===== src/rtl/aic3204_pkg.sv =====
// Shared types and constants for the AIC3204 capture-FIFO consumer.
// Stream word layout: left sample in the low half, right sample in the high half.
package aic3204_pkg;

  localparam int SAMPLE_W  = 16;
  localparam int FIFO_W    = 32;
  localparam int LEFT_LSB  = 0;
  localparam int RIGHT_LSB = 16;

  typedef enum logic [2:0] {
    ST_IDLE,
    ST_POP,
    ST_CAPTURE,
    ST_OUT,
    ST_DROP_N,
    ST_DROP_P
  } rx_pair_state_t;

endpackage


===== src/rtl/aic3204_rx_pair_if.sv =====
// FIFO read sides (left = negative wclk, right = positive wclk) plus the AXI-Stream output.
// The master modport is the pair packer's view.
interface aic3204_rx_pair_if;
  import aic3204_pkg::*;

  logic [FIFO_W-1:0] nw_fifo_rd_data;
  logic              nw_fifo_rd_valid;
  logic              nw_fifo_empty;
  logic              nw_fifo_rd_en;
  logic [FIFO_W-1:0] pw_fifo_rd_data;
  logic              pw_fifo_rd_valid;
  logic              pw_fifo_empty;
  logic              pw_fifo_rd_en;
  logic [FIFO_W-1:0] m_axis_tdata;
  logic              m_axis_tvalid;
  logic              m_axis_tready;
  logic              m_axis_tlast;

  modport master (
    input  nw_fifo_rd_data, nw_fifo_rd_valid, nw_fifo_empty,
    output nw_fifo_rd_en,
    input  pw_fifo_rd_data, pw_fifo_rd_valid, pw_fifo_empty,
    output pw_fifo_rd_en,
    output m_axis_tdata, m_axis_tvalid, m_axis_tlast,
    input  m_axis_tready
  );

  modport slave (
    output nw_fifo_rd_data, nw_fifo_rd_valid, nw_fifo_empty,
    input  nw_fifo_rd_en,
    output pw_fifo_rd_data, pw_fifo_rd_valid, pw_fifo_empty,
    input  pw_fifo_rd_en,
    input  m_axis_tdata, m_axis_tvalid, m_axis_tlast,
    output m_axis_tready
  );

endinterface


===== src/rtl/rx_skew_timer.sv =====
// Counts consecutive cycles of left/right imbalance; expire flags the last allowed cycle.
module rx_skew_timer #(
  parameter int SKEW_TIMEOUT = 1024
) (
  input  logic clk,
  input  logic reset,
  input  logic active,
  input  logic clear,
  output logic expire
);

  localparam int CW = $clog2(SKEW_TIMEOUT);
  localparam logic [CW-1:0] CNT_LAST = CW'(SKEW_TIMEOUT - 1);

  logic [CW-1:0] cnt;

  always_ff @(posedge clk) begin
    if (reset || clear) begin
      cnt <= '0;
    end else if (active && (cnt != CNT_LAST)) begin
      cnt <= cnt + 1'b1;
    end
  end

  assign expire = active && (cnt == CNT_LAST);

endmodule


===== src/rtl/aic3204_rx_pair.sv =====
// Pops left/right capture FIFOs in lockstep, packs {right, left} onto an AXI-Stream
// master framed by tlast, and discards orphaned samples after a skew timeout.
module aic3204_rx_pair
  import aic3204_pkg::*;
#(
  parameter int FRAME_LEN    = 256,
  parameter int SKEW_TIMEOUT = 1024
) (
  input  logic                clk,
  input  logic                reset,
  input  logic                enable,
  input  logic                clr_counts,
  aic3204_rx_pair_if.master   bus,
  output logic [31:0]         pair_count,
  output logic [15:0]         skew_drop_count
);

  localparam int FC_W = (FRAME_LEN > 1) ? $clog2(FRAME_LEN) : 1;
  localparam logic [FC_W-1:0] FC_LAST = FC_W'(FRAME_LEN - 1);

  rx_pair_state_t state, state_nxt;

  logic                skew_active, skew_expire;
  logic                left_vld_p0, right_vld_p0;
  logic [SAMPLE_W-1:0] left_p0, right_p0;
  logic [SAMPLE_W-1:0] left_cur, right_cur;
  logic                both_rdy, load, hs, drop_done, drop_issued;
  logic                nw_rd_en_c, pw_rd_en_c;
  logic [FC_W-1:0]     frame_cnt;
  logic [FIFO_W-1:0]   tdata_q;
  logic                tlast_q;
  logic                unused_hi_bits;

  function automatic logic [15:0] sat_inc16(input logic [15:0] v);
    return (v == 16'hFFFF) ? v : v + 16'd1;
  endfunction

  // Only the low halves of the FIFO words carry samples.
  assign unused_hi_bits = ^{bus.nw_fifo_rd_data[FIFO_W-1:SAMPLE_W],
                            bus.pw_fifo_rd_data[FIFO_W-1:SAMPLE_W]};

  assign left_cur  = bus.nw_fifo_rd_valid ? bus.nw_fifo_rd_data[LEFT_LSB +: SAMPLE_W] : left_p0;
  assign right_cur = bus.pw_fifo_rd_valid ? bus.pw_fifo_rd_data[LEFT_LSB +: SAMPLE_W] : right_p0;
  assign both_rdy  = (left_vld_p0 | bus.nw_fifo_rd_valid) & (right_vld_p0 | bus.pw_fifo_rd_valid);

  assign skew_active = (state == ST_IDLE) && enable && (bus.nw_fifo_empty ^ bus.pw_fifo_empty);

  rx_skew_timer #(.SKEW_TIMEOUT(SKEW_TIMEOUT)) u_skew_timer (
    .clk    (clk),
    .reset  (reset),
    .active (skew_active),
    .clear  (!skew_active),
    .expire (skew_expire)
  );

  always_ff @(posedge clk) begin
    if (reset) state <= ST_IDLE;
    else       state <= state_nxt;
  end

  always_comb begin
    state_nxt = state;
    unique case (state)
      ST_IDLE: begin
        if (enable && !bus.nw_fifo_empty && !bus.pw_fifo_empty) state_nxt = ST_POP;
        else if (skew_expire) state_nxt = bus.nw_fifo_empty ? ST_DROP_P : ST_DROP_N;
      end
      ST_POP:     state_nxt = ST_CAPTURE;
      ST_CAPTURE: if (both_rdy) state_nxt = ST_OUT;
      ST_OUT: begin
        if (bus.m_axis_tready) begin
          state_nxt = (enable && !bus.nw_fifo_empty && !bus.pw_fifo_empty) ? ST_POP : ST_IDLE;
        end
      end
      ST_DROP_N: if (drop_issued && bus.nw_fifo_rd_valid) state_nxt = ST_IDLE;
      ST_DROP_P: if (drop_issued && bus.pw_fifo_rd_valid) state_nxt = ST_IDLE;
      default:   state_nxt = ST_IDLE;
    endcase
  end

  always_comb begin
    nw_rd_en_c = 1'b0;
    pw_rd_en_c = 1'b0;
    load       = 1'b0;
    hs         = 1'b0;
    drop_done  = 1'b0;
    unique case (state)
      ST_POP: begin
        nw_rd_en_c = !bus.nw_fifo_empty;
        pw_rd_en_c = !bus.pw_fifo_empty;
      end
      ST_CAPTURE: load = both_rdy;
      ST_OUT:     hs   = bus.m_axis_tready;
      ST_DROP_N: begin
        nw_rd_en_c = !drop_issued && !bus.nw_fifo_empty;
        drop_done  = drop_issued && bus.nw_fifo_rd_valid;
      end
      ST_DROP_P: begin
        pw_rd_en_c = !drop_issued && !bus.pw_fifo_empty;
        drop_done  = drop_issued && bus.pw_fifo_rd_valid;
      end
      default: ;
    endcase
  end

  assign bus.nw_fifo_rd_en  = nw_rd_en_c;
  assign bus.pw_fifo_rd_en  = pw_rd_en_c;
  assign bus.m_axis_tvalid  = (state == ST_OUT);
  assign bus.m_axis_tdata   = tdata_q;
  assign bus.m_axis_tlast   = tlast_q;

  // Stage p0: per-side capture; each side may land on a different cycle.
  always_ff @(posedge clk) begin
    if (reset) begin
      left_p0      <= '0;
      right_p0     <= '0;
      left_vld_p0  <= 1'b0;
      right_vld_p0 <= 1'b0;
      tdata_q      <= '0;
      tlast_q      <= 1'b0;
      frame_cnt    <= '0;
      drop_issued  <= 1'b0;
    end else begin
      if (state == ST_CAPTURE) begin
        if (bus.nw_fifo_rd_valid) begin
          left_p0     <= left_cur;
          left_vld_p0 <= 1'b1;
        end
        if (bus.pw_fifo_rd_valid) begin
          right_p0     <= right_cur;
          right_vld_p0 <= 1'b1;
        end
        if (load) begin
          left_vld_p0                        <= 1'b0;
          right_vld_p0                       <= 1'b0;
          tdata_q[LEFT_LSB +: SAMPLE_W]      <= left_cur;
          tdata_q[RIGHT_LSB +: SAMPLE_W]     <= right_cur;
          tlast_q                            <= (frame_cnt == FC_LAST);
        end
      end
      if (hs) frame_cnt <= (frame_cnt == FC_LAST) ? '0 : frame_cnt + 1'b1;
      drop_issued <= ((state == ST_DROP_N) || (state == ST_DROP_P)) &&
                     (drop_issued || nw_rd_en_c || pw_rd_en_c);
    end
  end

  always_ff @(posedge clk) begin
    if (reset || clr_counts) begin
      pair_count      <= '0;
      skew_drop_count <= '0;
    end else begin
      if (hs)        pair_count      <= pair_count + 32'd1;
      if (drop_done) skew_drop_count <= sat_inc16(skew_drop_count);
    end
  end

endmodule


===== src/flat_wrapper.sv =====
// flat-port wrapper written by rule: the top's interface ports become plain ports
module aic3204_rx_pair_flat import aic3204_pkg::*;
#(
  parameter int FRAME_LEN    = 256,
  parameter int SKEW_TIMEOUT = 1024
)
  (clk, reset, enable, clr_counts, pair_count, skew_drop_count, bus_nw_fifo_rd_data, bus_nw_fifo_rd_valid, bus_nw_fifo_empty, bus_nw_fifo_rd_en, bus_pw_fifo_rd_data, bus_pw_fifo_rd_valid, bus_pw_fifo_empty, bus_pw_fifo_rd_en, bus_m_axis_tdata, bus_m_axis_tvalid, bus_m_axis_tlast, bus_m_axis_tready);
  aic3204_rx_pair_if bus_i ();
  input  logic clk;
  input  logic reset;
  input  logic enable;
  input  logic clr_counts;
  output logic [31:0] pair_count;
  output logic [15:0] skew_drop_count;
  input wire logic [$bits(bus_i.nw_fifo_rd_data)-1:0] bus_nw_fifo_rd_data;
  input wire logic [$bits(bus_i.nw_fifo_rd_valid)-1:0] bus_nw_fifo_rd_valid;
  input wire logic [$bits(bus_i.nw_fifo_empty)-1:0] bus_nw_fifo_empty;
  output wire logic [$bits(bus_i.nw_fifo_rd_en)-1:0] bus_nw_fifo_rd_en;
  input wire logic [$bits(bus_i.pw_fifo_rd_data)-1:0] bus_pw_fifo_rd_data;
  input wire logic [$bits(bus_i.pw_fifo_rd_valid)-1:0] bus_pw_fifo_rd_valid;
  input wire logic [$bits(bus_i.pw_fifo_empty)-1:0] bus_pw_fifo_empty;
  output wire logic [$bits(bus_i.pw_fifo_rd_en)-1:0] bus_pw_fifo_rd_en;
  output wire logic [$bits(bus_i.m_axis_tdata)-1:0] bus_m_axis_tdata;
  output wire logic [$bits(bus_i.m_axis_tvalid)-1:0] bus_m_axis_tvalid;
  output wire logic [$bits(bus_i.m_axis_tlast)-1:0] bus_m_axis_tlast;
  input wire logic [$bits(bus_i.m_axis_tready)-1:0] bus_m_axis_tready;
  assign bus_i.nw_fifo_rd_data = bus_nw_fifo_rd_data;
  assign bus_i.nw_fifo_rd_valid = bus_nw_fifo_rd_valid;
  assign bus_i.nw_fifo_empty = bus_nw_fifo_empty;
  assign bus_nw_fifo_rd_en = bus_i.nw_fifo_rd_en;
  assign bus_i.pw_fifo_rd_data = bus_pw_fifo_rd_data;
  assign bus_i.pw_fifo_rd_valid = bus_pw_fifo_rd_valid;
  assign bus_i.pw_fifo_empty = bus_pw_fifo_empty;
  assign bus_pw_fifo_rd_en = bus_i.pw_fifo_rd_en;
  assign bus_m_axis_tdata = bus_i.m_axis_tdata;
  assign bus_m_axis_tvalid = bus_i.m_axis_tvalid;
  assign bus_m_axis_tlast = bus_i.m_axis_tlast;
  assign bus_i.m_axis_tready = bus_m_axis_tready;
  aic3204_rx_pair #(.FRAME_LEN(FRAME_LEN), .SKEW_TIMEOUT(SKEW_TIMEOUT)) u_core (.clk(clk), .reset(reset), .enable(enable), .clr_counts(clr_counts), .bus(bus_i), .pair_count(pair_count), .skew_drop_count(skew_drop_count));
endmodule

===== config.mk =====
export PLATFORM = asap7
export DESIGN_NAME = aic3204_rx_pair_flat
export DESIGN_NICKNAME = d
export VERILOG_FILES = /design/src/rtl/aic3204_pkg.sv /design/src/rtl/aic3204_rx_pair_if.sv /design/src/rtl/rx_skew_timer.sv /design/src/rtl/aic3204_rx_pair.sv /design/src/flat_wrapper.sv
export SDC_FILE = /design/constraint.sdc
export NUM_CORES = 1
export LEC_CHECK = 0
export ABC_AREA = 1
export BUFFER_PORTS_ARGS = -buffer_cell BUFx2_ASAP7_75t_R
export CAP_MARGIN = 20
export CORE_MARGIN = 1
export CORE_UTILIZATION = 35
export CORNER = TC
export CTS_BUF_LIST = BUFx8_ASAP7_75t_R
export DETAILED_ROUTE_END_ITERATION = 8
export GPL_TIMING_DRIVEN = 0
export PLACE_DENSITY = 0.59
export SLEW_MARGIN = 20
export SYNTH_ARGS = -nofsm -noshare
export SYNTH_HDL_FRONTEND = slang
export SYNTH_SLANG_ARGS = --single-unit

===== constraint.sdc =====
# times in ps, capacitances in fF
create_clock -name clk -period 670 [get_ports clk]
set_input_delay 33.5 -clock clk [delete_from_list [all_inputs] [get_ports clk]]
set_output_delay 33.5 -clock clk [all_outputs]
set_load 2 [all_outputs]

# Yosys cells after proc, flatten, opt, wreduce, memory -nomap -nowiden
# Index checks and enable logic that the tools add are counted.
[totals] in_bits=73 ff_bits=137 word_cells=86
[classes] n_eq_ne=14 n_mux=21 n_reduce_logical=30 n_addsub=4 n_bitwise=5
[op_table] op="adder 32 x 1 -> 32 bit (second input constant)" n=1
[op_table] op="two-way mux 16 bit" n=2
[op_table] op="two-way mux 3 bit" n=6
[op_table] op="one-hot mux 3 bit (6 select lines)" n=1
[op_table] op="adder 16 x 1 -> 16 bit (second input constant)" n=1
[op_table] op="== test 16 bit (second input constant)" n=1
[op_table] op="AND reduction 2 bit" n=6
[op_table] op="logical AND 1 bit" n=11
[op_table] op="adder 10 x 1 -> 10 bit (second input constant)" n=1
[op_table] op="== test 10 bit (second input constant)" n=1
[op_table] op="inequality test 10 bit (second input constant)" n=1
[op_table] op="adder 8 x 1 -> 8 bit (second input constant)" n=1
[op_table] op="== test 8 bit (second input constant)" n=1
[op_table] op="two-way mux 1 bit" n=8
[op_table] op="two-way mux 8 bit" n=1
[op_table] op="inequality test 2 x 1 -> 1 bit (second input constant)" n=4
[op_table] op="== test 3 x 2 -> 1 bit (second input constant)" n=2
[op_table] op="== test 3 bit (second input constant)" n=2
[op_table] op="one-hot mux 1 bit (2 select lines)" n=3
[op_table] op="logical OR 1 bit" n=5
[op_table] op="AND reduction 5 bit" n=1
[op_table] op="zero test 1 bit" n=4
[op_table] op="nonzero test 2 bit" n=2
[op_table] op="== test 3 x 1 -> 1 bit (second input constant)" n=1
[op_table] op="6 further kinds" n=7

# Longest topological paths before layout
# Gate-level depths: netlist (run 1).
[logic_depth] ltp_word=7 mapped_depth=10

# Cells and area by module
# From an unflattened synthesis (run 1), not the netlist that was laid out.
[hier_totals] cells_unflattened=935 area_unflattened_um2=115.313
[by_module_without_submodules] mod="aic3204_rx_pair" area_each_um2=106.244 n_inst=1 cells_each=863
[by_module_without_submodules] mod="rx_skew_timer" area_each_um2=9.069 n_inst=1 cells_each=72

# Worst setup path after synthesis (run 1)
# Ideal clock, no wire load.
[synth_timing] kind="register -> register" start="register u_core.skew_drop_count[0]" end="register u_core.skew_drop_count[12]" synth_period_minus_slack_ps=278.2 setup_ps=20.5 setup_slack_ps=391.8 path_stages_with_launch=9 required_ps=649.5 t_arrival_ps=257.8 n_path_buf=1 path_cell_list="DFFHQNx1 -> NOR2x2 -> NAND2x2 -> NOR2x1 -> AND3x1 -> AOI21x1 -> BUFx6f -> AOI21x1 -> NOR2x2"
[synth_via] elab_chain_cells=3 word_cells_on_any_way=4
[synth_lines] element="start: declaration" line="aic3204_rx_pair.sv:15" text="output logic [15:0] skew_drop_count"
[synth_lines] element="start signal: assignment" line="aic3204_rx_pair.sv:153" text="if (drop_done) skew_drop_count <= sat_inc16(skew_drop_count);"
[synth_lines] element="parallel branches: the longest is 3 deep, another holds adder 16 x 1 -> 16 bit"
# Several ways; the timed one is not identified.
# A chain may end at the register's enable or synchronous reset.

# Worst setup path in the final report (run 1)
[layout_timing] start="register u_core.state[0]" end="output port bus_nw_fifo_rd_en"
[layout_via] elab_chain_cells=2 word_cells_on_any_way=3
[layout_lines] element="start: declaration" line="aic3204_rx_pair.sv:21" text="rx_pair_state_t state, state_nxt;"
[layout_lines] element="start signal: assignment" line="aic3204_rx_pair.sv:58" text="else state <= state_nxt;"
[layout_lines] element="== test 3 bit or == test 3 x 1 -> 1 bit (tied branches)" line="aic3204_rx_pair.sv:87" text="unique case (state)"
[layout_lines] element="one-hot mux 1 bit (2 select lines) *" line="aic3204_rx_pair.sv:87"
[layout_lines] element="end: declaration" line="flat_wrapper.sv:18" text="output wire logic [$bits(bus_i.nw_fifo_rd_en)-1:0] bus_nw_fifo_rd_en;"
# Every way passes the cells marked *; elsewhere a longest branch is shown, timed or not.

==> results.tsv, run 1 <==
metric	value	unit
GRT Overall Usage	0.0706	
Post-Syn Instances	889	
Multi-input gate area	59.4	um2
Final period util	0.454	
Top FF cell, synth	DFFHQNx1	
die area	388	um2
Placed Area	122	um2
I/O Buffers	121	
most frequent cells after synthesis	INVx1, DFFHQNx1, NOR2x1, OA21x2, NAND2x1	
Hold Crit Class	in -> reg	
hold endpoint	u_core.right_p0[10]	
n_diodes	0	
Mapped Area	110	um2
Avg Vias per Cell	6.40	
PwrDens	3820	nW/um2
first-pass GRT wire length	3500	um
core area	310	um2
post-DR wirelength/cell	1.85	um
Post-Place Setup Slack	368	ps
Leakage	0.117	uW
share of post-route cells with drive strength above 1	0.380	
final global-route overflow total	0	
status	finished clean	
max-slew violations	0	
cell taking the most area after synthesis	DFFHQNx1	
RSZ-0062 raised after global routing	false	
Root Buffer	BUFx8	
kind of critical path	reg -> out	
# setup viols final	0	
initial core utilization	0.354	
FF-to-FF setup slack	367	ps
GPL Wtd Cong	0.548	
Achievable Freq	3290	MHz
Initial DRT Pass Iterations	3	
placed insts	1140	
CTS tree	done	
post-synth cell types	38	
Sinks on Clock Net	137	
most frequent cell after synthesis	INVx1	
Finished Cell Area	128	um2
crit path launch type	register	
Slew headroom	0.658	
fin cells	1183	
worst-path fanout max	8	
Final Critical Period	304	ps
Worst-path clk slew	16	ps
Fillers	1628	
DRC	0	
share of the synthesized area in the top cell type	0.365	
postcts setup bufs	0	
number of global-route vias before repair	7097	
CP Launch Point	u_core.state[0]	
worst path arrival time	270	ps
number of cell rows	65	
post-DP HPWL	1680	um
FF+latch area	39.9	um2
Final Hold Vio Count	0	
worst reg2reg startpoint	u_core.skew_drop_count[0]	
Worst R2R End	u_core.skew_drop_count[10]	
Ys Warns	1	
syn nets	962	
WP data required	637	ps
PostCTS Resize Cnt	0	
Syn Area/Cell	0.123	um2
CP endpoint kind	output port	
chip height	19.7	um
hold_buf cts	7	
area grow syn2layout	16.8	%
Slew @ Worst Pin	110	ps
Inserted Clock Buffers	17	
hold path depth	2	
Die W	19.7	um
Routed Antenna Nets	0	
TNS Setup	0	ps
Hold Crit Start	bus_pw_fifo_rd_data[10]	
routed via count	7569	
Synth Register Bits	137	
worst skew pair latency	65	ps
ys async rst share	0	
synth top area cells	DFFHQNx1, OA21x2, NOR2x1	
Seq/Total Area, Yosys	0.365	
clk buf depth	2	
DRT iter0 DRCs	125	
Post-layout nets	1113	
Max VDD drop	0.00167	V
# IOs	157	
Max-Cap Viols	0	
Final WS setup	366	ps
Worst Skew	4.95	ps
drt total wl	2190	um
H-tree Lvls	4	
pin count of the biggest net entering global routing	17	
R2R depth	8	
-- critical path, cell delays in order, from the launching register on --
cell      delay, ps
DFFHQNx1         50
BUFx5            30
INVx3            17
NAND2x1          26
NOR2x1           15
AO21x1           23
AND2x2           21
BUFx2            23
-- worst max-delay path by stage --
stage                                      end  slack [ps]  depth (start not counted)
floorplan           u_core.skew_drop_count[12]         392                          8
global placement    u_core.skew_drop_count[12]         369                          8
detailed placement  u_core.skew_drop_count[12]         368                          8
CTS                          bus_nw_fifo_rd_en         364                          7
global route                 bus_nw_fifo_rd_en         354                          7
finish                       bus_nw_fifo_rd_en         366                          7
-- final cells by class --
type,instances,share of cell area
buffer,38,0.0260
clock buffer,20,0.0273
clock inverter,12,0.0117
inverter,151,0.0541
multi-input combinational,563,0.464
sequential,137,0.312
tap,130,0.0296
timing repair buffer,132,0.0752
-- layer usage --
layer / routed length [um] / vias up / GRT usage
M1: - / 3166 / -
M2: 990 / 4061 / 0.170
M3: 974 / 271 / 0.130
M4: 150 / 71 / 0.0249
M5: 70 / 0 / 0.0204
M6: 0 / 0 / 0
M7: 0 / - / 0
-- state kept, by name, indices dropped and copies added (netlist names) --
| signal | flops |
|---|---|
| u_core.left_p0 | 16 |
| u_core.pair_count | 32 |
| u_core.right_vld_p0 | 1 |
| u_core.u_skew_timer.cnt | 10 |
| u_core.drop_issued | 1 |
| u_core.state | 3 |
| u_core.right_p0 | 16 |
| u_core.frame_cnt | 8 |
| u_core.bus.m_axis_tlast | 1 |
| u_core.left_vld_p0 | 1 |
| u_core.bus.m_axis_tdata | 32 |
| u_core.skew_drop_count | 16 |
-- power breakdown --
part	switching [uW]	internal (uW)	total [uW]
clock network	103	110	213
logic	17.7	15.6	33.4
registers	0.266	243	243
-- kinds of logic after synthesis --
logic type,synth area share
AO/OA/AOI/OAI,0.226
XOR/XNOR,0.0146
buffers and inverters,0.0935
flip-flops,0.365
AND/OR/NAND/NOR,0.301
-- layout by cell type, fill, tap and decap left out, types with 3 or more instances in the layout --
master    synthesis  layout
AOI211x1          3       3
BUFx2            22     154
INVx2             7      10
AND2x2           18      18
NOR3x1           19      19
DFFHQNx1        137     137
INVx1           139     139
AOI21x1          32      32
BUFx3            10      10
BUFx8             0      20
NOR2x1          104     104
OAI21x1          28      28
AND4x1            5       5
AO21x1           27      27
NOR2x2           10      10
OR3x1             4       4
NAND3x1          20      20
OR2x2            19      19
XOR2x2           10      10
NAND2x2          11      11
NAND2x1          86      86
AND3x1           25      25
INVx4             1       4
OA21x2           95      95
OA211x2          19      19
BUFx6f            5       5
INVx5             2       5
AO32x1           18      18
-- per-stage QoR --
stage | hold slack (ps) | power, uW | util
after floorplan | 52.3 | 276 | -
after global placement | 53.7 | 284 | 0.394
after detailed placement | 54.2 | 284 | 0.394
after CTS | 0.0811 | 494 | 0.412
after global routing | 0.377 | 503 | 0.413
final | 4.30 | 490 | 0.413
Note: power is estimated with default switching activity, not from simulation.
==> inputs of run 2 (changes only) <==
--- a/config.mk
+++ b/config.mk
@@ -14,7 +14,7 @@
 export CTS_BUF_LIST = BUFx8_ASAP7_75t_R
 export DETAILED_ROUTE_END_ITERATION = 8
 export GPL_TIMING_DRIVEN = 0
-export PLACE_DENSITY = 0.59
+export PLACE_DENSITY = 0.61
 export SLEW_MARGIN = 20
 export SYNTH_ARGS = -nofsm -noshare
 export SYNTH_HDL_FRONTEND = slang
==> constraint.sdc (replaced) <==
# times in ps, capacitances in fF
create_clock -name clk -period 270 [get_ports clk]
set_input_delay 13.5 -clock clk [delete_from_list [all_inputs] [get_ports clk]]
set_output_delay 13.5 -clock clk [all_outputs]
set_load 2 [all_outputs]
==> results.tsv, run 2 (same netlist as run 1, synthesis figures left out) <==
metric	value	unit
I/O Buffers	121	
Max VDD drop	0.00363	V
WP data required	321	ps
Die W	19.7	um
share of post-route cells with drive strength above 1	0.437	
Psw	305	uW
Slowest-stage cell, CP	DFFHQNx1	
Inserted Clock Buffers	17	
# setup viols final	2	
Internal	900	uW
n_diodes	0	
Achievable Freq	3690	MHz
CP endpoint kind	register	
pin count of the biggest net entering global routing	17	
WP buf/inv	2	
Slew headroom	0.658	
Flop pwr share	0.501	
placed insts	1140	
final global-route overflow total	0	
Hold Crit Class	in -> reg	
H-tree Lvls	4	
RSZ-0062 raised after global routing	true	
worst path arrival time	322	ps
Final period util	1.00	
Root Buffer	BUFx8	
M4 WL	150	um
chip height	19.7	um
CP top delay family	simple AND/OR/NAND/NOR gates	
failing checks	setup timing	
max incr delay on CP	53	ps
worst skew pair latency	65	ps
PwrDens	8920	nW/um2
area grow syn2layout	23.3	%
M3 WL	1050	um
DRT iter0 DRCs	123	
Final Hold Vio Count	0	
Worst Skew	4.76	ps
Routed M2 length	985	um
Sw Share	0.253	
Post-Place Setup Slack	-24.4	ps
Critical Path Most Common Cell	NOR2x1	
Worst-path clk slew	16	ps
kind of critical path	reg -> reg	
fin cells	1255	
Finished Cell Area	135	um2
GRT Overall Usage	0.0717	
combinational share of power	0.078	
post-DR wirelength/cell	1.80	um
Initial DRT Pass Iterations	3	
Avg Vias per Cell	6.29	
Max-Cap Viols	0	
Clock power frac	0.420	
post-DP HPWL	1680	um
commonest cells after routing, fill and taps aside	BUFx2, INVx1, DFFHQNx1, NOR2x1, OA21x2	
number of global-route vias before repair	7446	
# IOs	157	
commonest non-fill, non-tap cell in the layout	BUFx2	
crit path launch type	register	
Post-layout nets	1185	
Routed Antenna Nets	0	
clk buf depth	2	
TNS Setup	-1.02	ps
routed via count	7888	
number of cell rows	65	
max-slew violations	0	
core area	310	um2
worst-path fanout max	9	
status	finished, violations left	
Final WS setup	-0.780	ps
first-pass GRT wire length	3570	um
CTS tree	done	
Slew @ Worst Pin	110	ps
Sinks on Clock Net	137	
drt total wl	2250	um
Leakage	0.128	uW
die area	388	um2
FF-to-FF setup slack	-0.8	ps
DRC	0	
Placed Area	122	um2
Final Critical Period	271	ps
Cell Chain, Critical Path	BUFx6f, INVx5, NOR2x1, NAND3x2, NOR2x2, NAND2x2, NOR2x1, AO21x1, NOR2x1	
GPL Wtd Cong	0.547	
initial core utilization	0.354	
==> run 2: changes by cell type in the layout (fill, tap and decap cells not counted), moves of 5 or more <==
cell,delta
NAND2x1,-10
BUFx6f,+5
NAND2x2,+10
BUFx2,+37
BUFx3,+31
==> run 2: cell type report <==
class | count | area [um2]
buffer | 38 | 3.41
clock buffer | 18 | 3.15
clock inverter | 14 | 1.41
fill | 1605 | 175
inverter | 151 | 7.00
multi-input combinational | 563 | 60.8
sequential | 137 | 39.9
tap | 130 | 3.79
timing repair buffer | 204 | 15.6
==> run 2: per-stage QoR <==
step | util | total power (uW) | hold WS, ps
2_1_floorplan | - | 685 | 32.9
3_3_place_gp | 0.395 | 706 | 42.5
3_5_place_dp | 0.395 | 706 | 42.7
4_1_cts | 0.426 | 1210 | 1.73
5_1_grt | 0.436 | 1240 | 0.0345
6_report | 0.436 | 1200 | 4.35
==> run 2: what timing repair did <==
item	in CTS	in global routing
pin swaps	6	10
setup endpoints to repair	50	91
gates resized for setup	7	22
setup buffers	11	22
cloned	0	1
endpoints found under the hold margin	42	0
hold buffers	49	0
==> run 2: routing by layer <==
layer	global-route usage	part of all wire
M4	0.0238	0.067
M2	0.168	0.44
M3	0.139	0.47
M7	0	0
M6	0	0
M5	0.0199	0.029
==> run 2: path summary, 6_finish.rpt <==
check,from,end,cells past startpoint
worst min register to register,u_core.u_skew_timer.cnt[3],u_core.u_skew_timer.cnt[3],1
worst min-delay path,bus_pw_fifo_rd_data[14],u_core.right_p0[14],3
worst max register to register,u_core.state[2],u_core.pair_count[12],9
worst max-delay path,u_core.state[2],u_core.pair_count[12],9
==> run 2: power by group through the flow <==
| stage | logic [uW] | clock network, uW | registers [uW] |
|---|---|---|---|
| 6_report | 94.3 | 506 | 604 |
| 2_1_floorplan | 60.5 | 0 | 625 |
| 4_1_cts | 93.9 | 515 | 604 |
| 3_3_place_gp | 80.9 | 0 | 625 |
| 5_1_grt | 99.4 | 535 | 603 |
| 3_5_place_dp | 80.9 | 0 | 625 |
==> run 2: worst reg2reg max path, stage by stage (launching register included) <==
cell	delay, ps
DFFHQNx1	53
BUFx6f	27
INVx5	12
NOR2x1	23
NAND3x2	39
NOR2x2	31
NAND2x2	21
NOR2x1	17
AO21x1	26
NOR2x1	10
==> inputs of run 3 (changes only) <==
--- a/config.mk
+++ b/config.mk
@@ -9,12 +9,12 @@
 export BUFFER_PORTS_ARGS = -buffer_cell BUFx2_ASAP7_75t_R
 export CAP_MARGIN = 20
 export CORE_MARGIN = 1
-export CORE_UTILIZATION = 35
+export CORE_UTILIZATION = 50
 export CORNER = TC
 export CTS_BUF_LIST = BUFx8_ASAP7_75t_R
 export DETAILED_ROUTE_END_ITERATION = 8
 export GPL_TIMING_DRIVEN = 0
-export PLACE_DENSITY = 0.61
+export PLACE_DENSITY = 0.8
 export SLEW_MARGIN = 20
 export SYNTH_ARGS = -nofsm -noshare
 export SYNTH_HDL_FRONTEND = slang
==> results.tsv, run 3 (same netlist as run 1, synthesis figures left out) <==
metric	value	unit
status	finished clean	
M3 WL	1050	um
Fillers	1101	
Clock power frac	0.414	
post-DP HPWL	1570	um
post-DR wirelength/cell	1.77	um
Inserted Clock Buffers	17	
GRT Overall Usage	0.0935	
max-slew violations	0	
Max VDD drop	0.00351	V
WP data required	320	ps
commonest cells after routing, fill and taps aside	BUFx2, INVx1, DFFHQNx1, NOR2x1, OA21x2	
I/O Buffers	121	
core area	215	um2
DRT iter0 DRCs	101	
CP endpoint kind	register	
DRC	0	
Post-layout nets	1191	
Max-Cap Viols	0	
Final period util	0.990	
Worst Skew	5.57	ps
Sw Share	0.255	
Leakage	0.130	uW
hold path depth	3	
Avg Vias per Cell	6.53	
GPL Wtd Cong	0.558	
Final Critical Period	267	ps
Worst-path clk slew	16	ps
chip height	16.8	um
Multi-input gate area	61.3	um2
share of post-route cells with drive strength above 1	0.444	
clk buf depth	2	
R2R depth	10	
M4 WL	202	um
final global-route overflow total	0	
Final Hold Vio Count	0	
worst path arrival time	317	ps
pin count of the biggest net entering global routing	17	
worst skew pair latency	65	ps
Flop pwr share	0.507	
crit path launch type	register	
Slew headroom	0.664	
Core Util, Final	0.629	
TNS Setup	0	ps
Routed M2 length	869	um
PwrDens	8810	nW/um2
Hold Crit Class	in -> reg	
kind of critical path	reg -> reg	
Slew @ Worst Pin	108	ps
Internal	888	uW
# setup viols final	0	
Achievable Freq	3740	MHz
worst-path fanout max	8	
routed via count	8087	
number of cell rows	54	
H-tree Lvls	4	
FF+latch area	39.9	um2
Routed Antenna Nets	0	
first-pass GRT wire length	3480	um
combinational share of power	0.079	
CTS tree	done	
Initial DRT Pass Iterations	4	
Sinks on Clock Net	137	
# IOs	157	
number of global-route vias before repair	7571	
n_diodes	0	
Root Buffer	BUFx8	
WHS	2.40	ps
area grow syn2layout	23.4	%
initial core utilization	0.510	
die area	282	um2
RSZ-0062 raised after global routing	true	
drt total wl	2190	um
Die W	16.8	um
Psw	304	uW
commonest non-fill, non-tap cell in the layout	BUFx2	
## run 3: worst max-delay path, stage by stage (launching register included)
cell and delay [ps]:
DFFHQNx1 53, BUFx6f 27, INVx5 12, AND3x4 28
NAND2x2 10, NAND2x2 25, INVx5 12, AOI21x1 25
BUFx6f 31, NOR2x2 13, NOR2x2 11
## run 3: path summary, 6_finish.rpt
kind,from,to,slack (ps)
hold reg to reg,u_core.u_skew_timer.cnt[3],u_core.u_skew_timer.cnt[3],54
setup / recovery,u_core.state[2],u_core.skew_drop_count[9],3
setup reg to reg,u_core.state[2],u_core.skew_drop_count[9],3
hold / removal,bus_pw_fifo_rd_data[6],u_core.right_p0[6],2
## run 3: metal layers
metal	track usage	vias up	part of all wire
M1	-	3318	-
M2	0.218	4306	0.40
M3	0.180	389	0.48
M4	0.0337	74	0.092
M5	0.0256	0	0.031
M6	0	0	0
M7	0	-	0
## run 3: cell type report
class                      instances  share of cell area
sequential                       137               0.295
inverter                         151              0.0517
clock buffer                      17              0.0220
multi-input combinational        564               0.453
tap                              108              0.0233
buffer                            38              0.0254
clock inverter                    14              0.0106
timing repair buffer             209               0.119
## run 3: per-stage QoR
stage	power, uW	area (um2)	std cells	setup WS, ps
final	1190	135	1238	2.72
after global routing	1220	135	1238	-6.32
after CTS	1190	131	1204	-5.50
after detailed placement	705	122	1118	-22.0
after global placement	705	122	1118	-21.4
after floorplan	685	110	889	-5.06
## run 3: power groups by stage
stage	Clock, uW	Combinational, uW	Sequential [uW]
2_1_floorplan	0	60.5	625
3_3_place_gp	0	79.5	625
3_5_place_dp	0	79.9	625
4_1_cts	498	91.0	604
5_1_grt	516	98.8	603
6_report	493	94.4	604
## run 3: repair_timing
| action | CTS | global route |
|---|---|---|
| gates resized for setup | 9 | 28 |
| setup buffers | 13 | 25 |
| hold buffers | 42 | 7 |
| pin swaps | 6 | 15 |
| endpoints found under the setup margin | 30 | 95 |
| endpoints found under the hold margin | 42 | 7 |
| gates cloned | 0 | 2 |
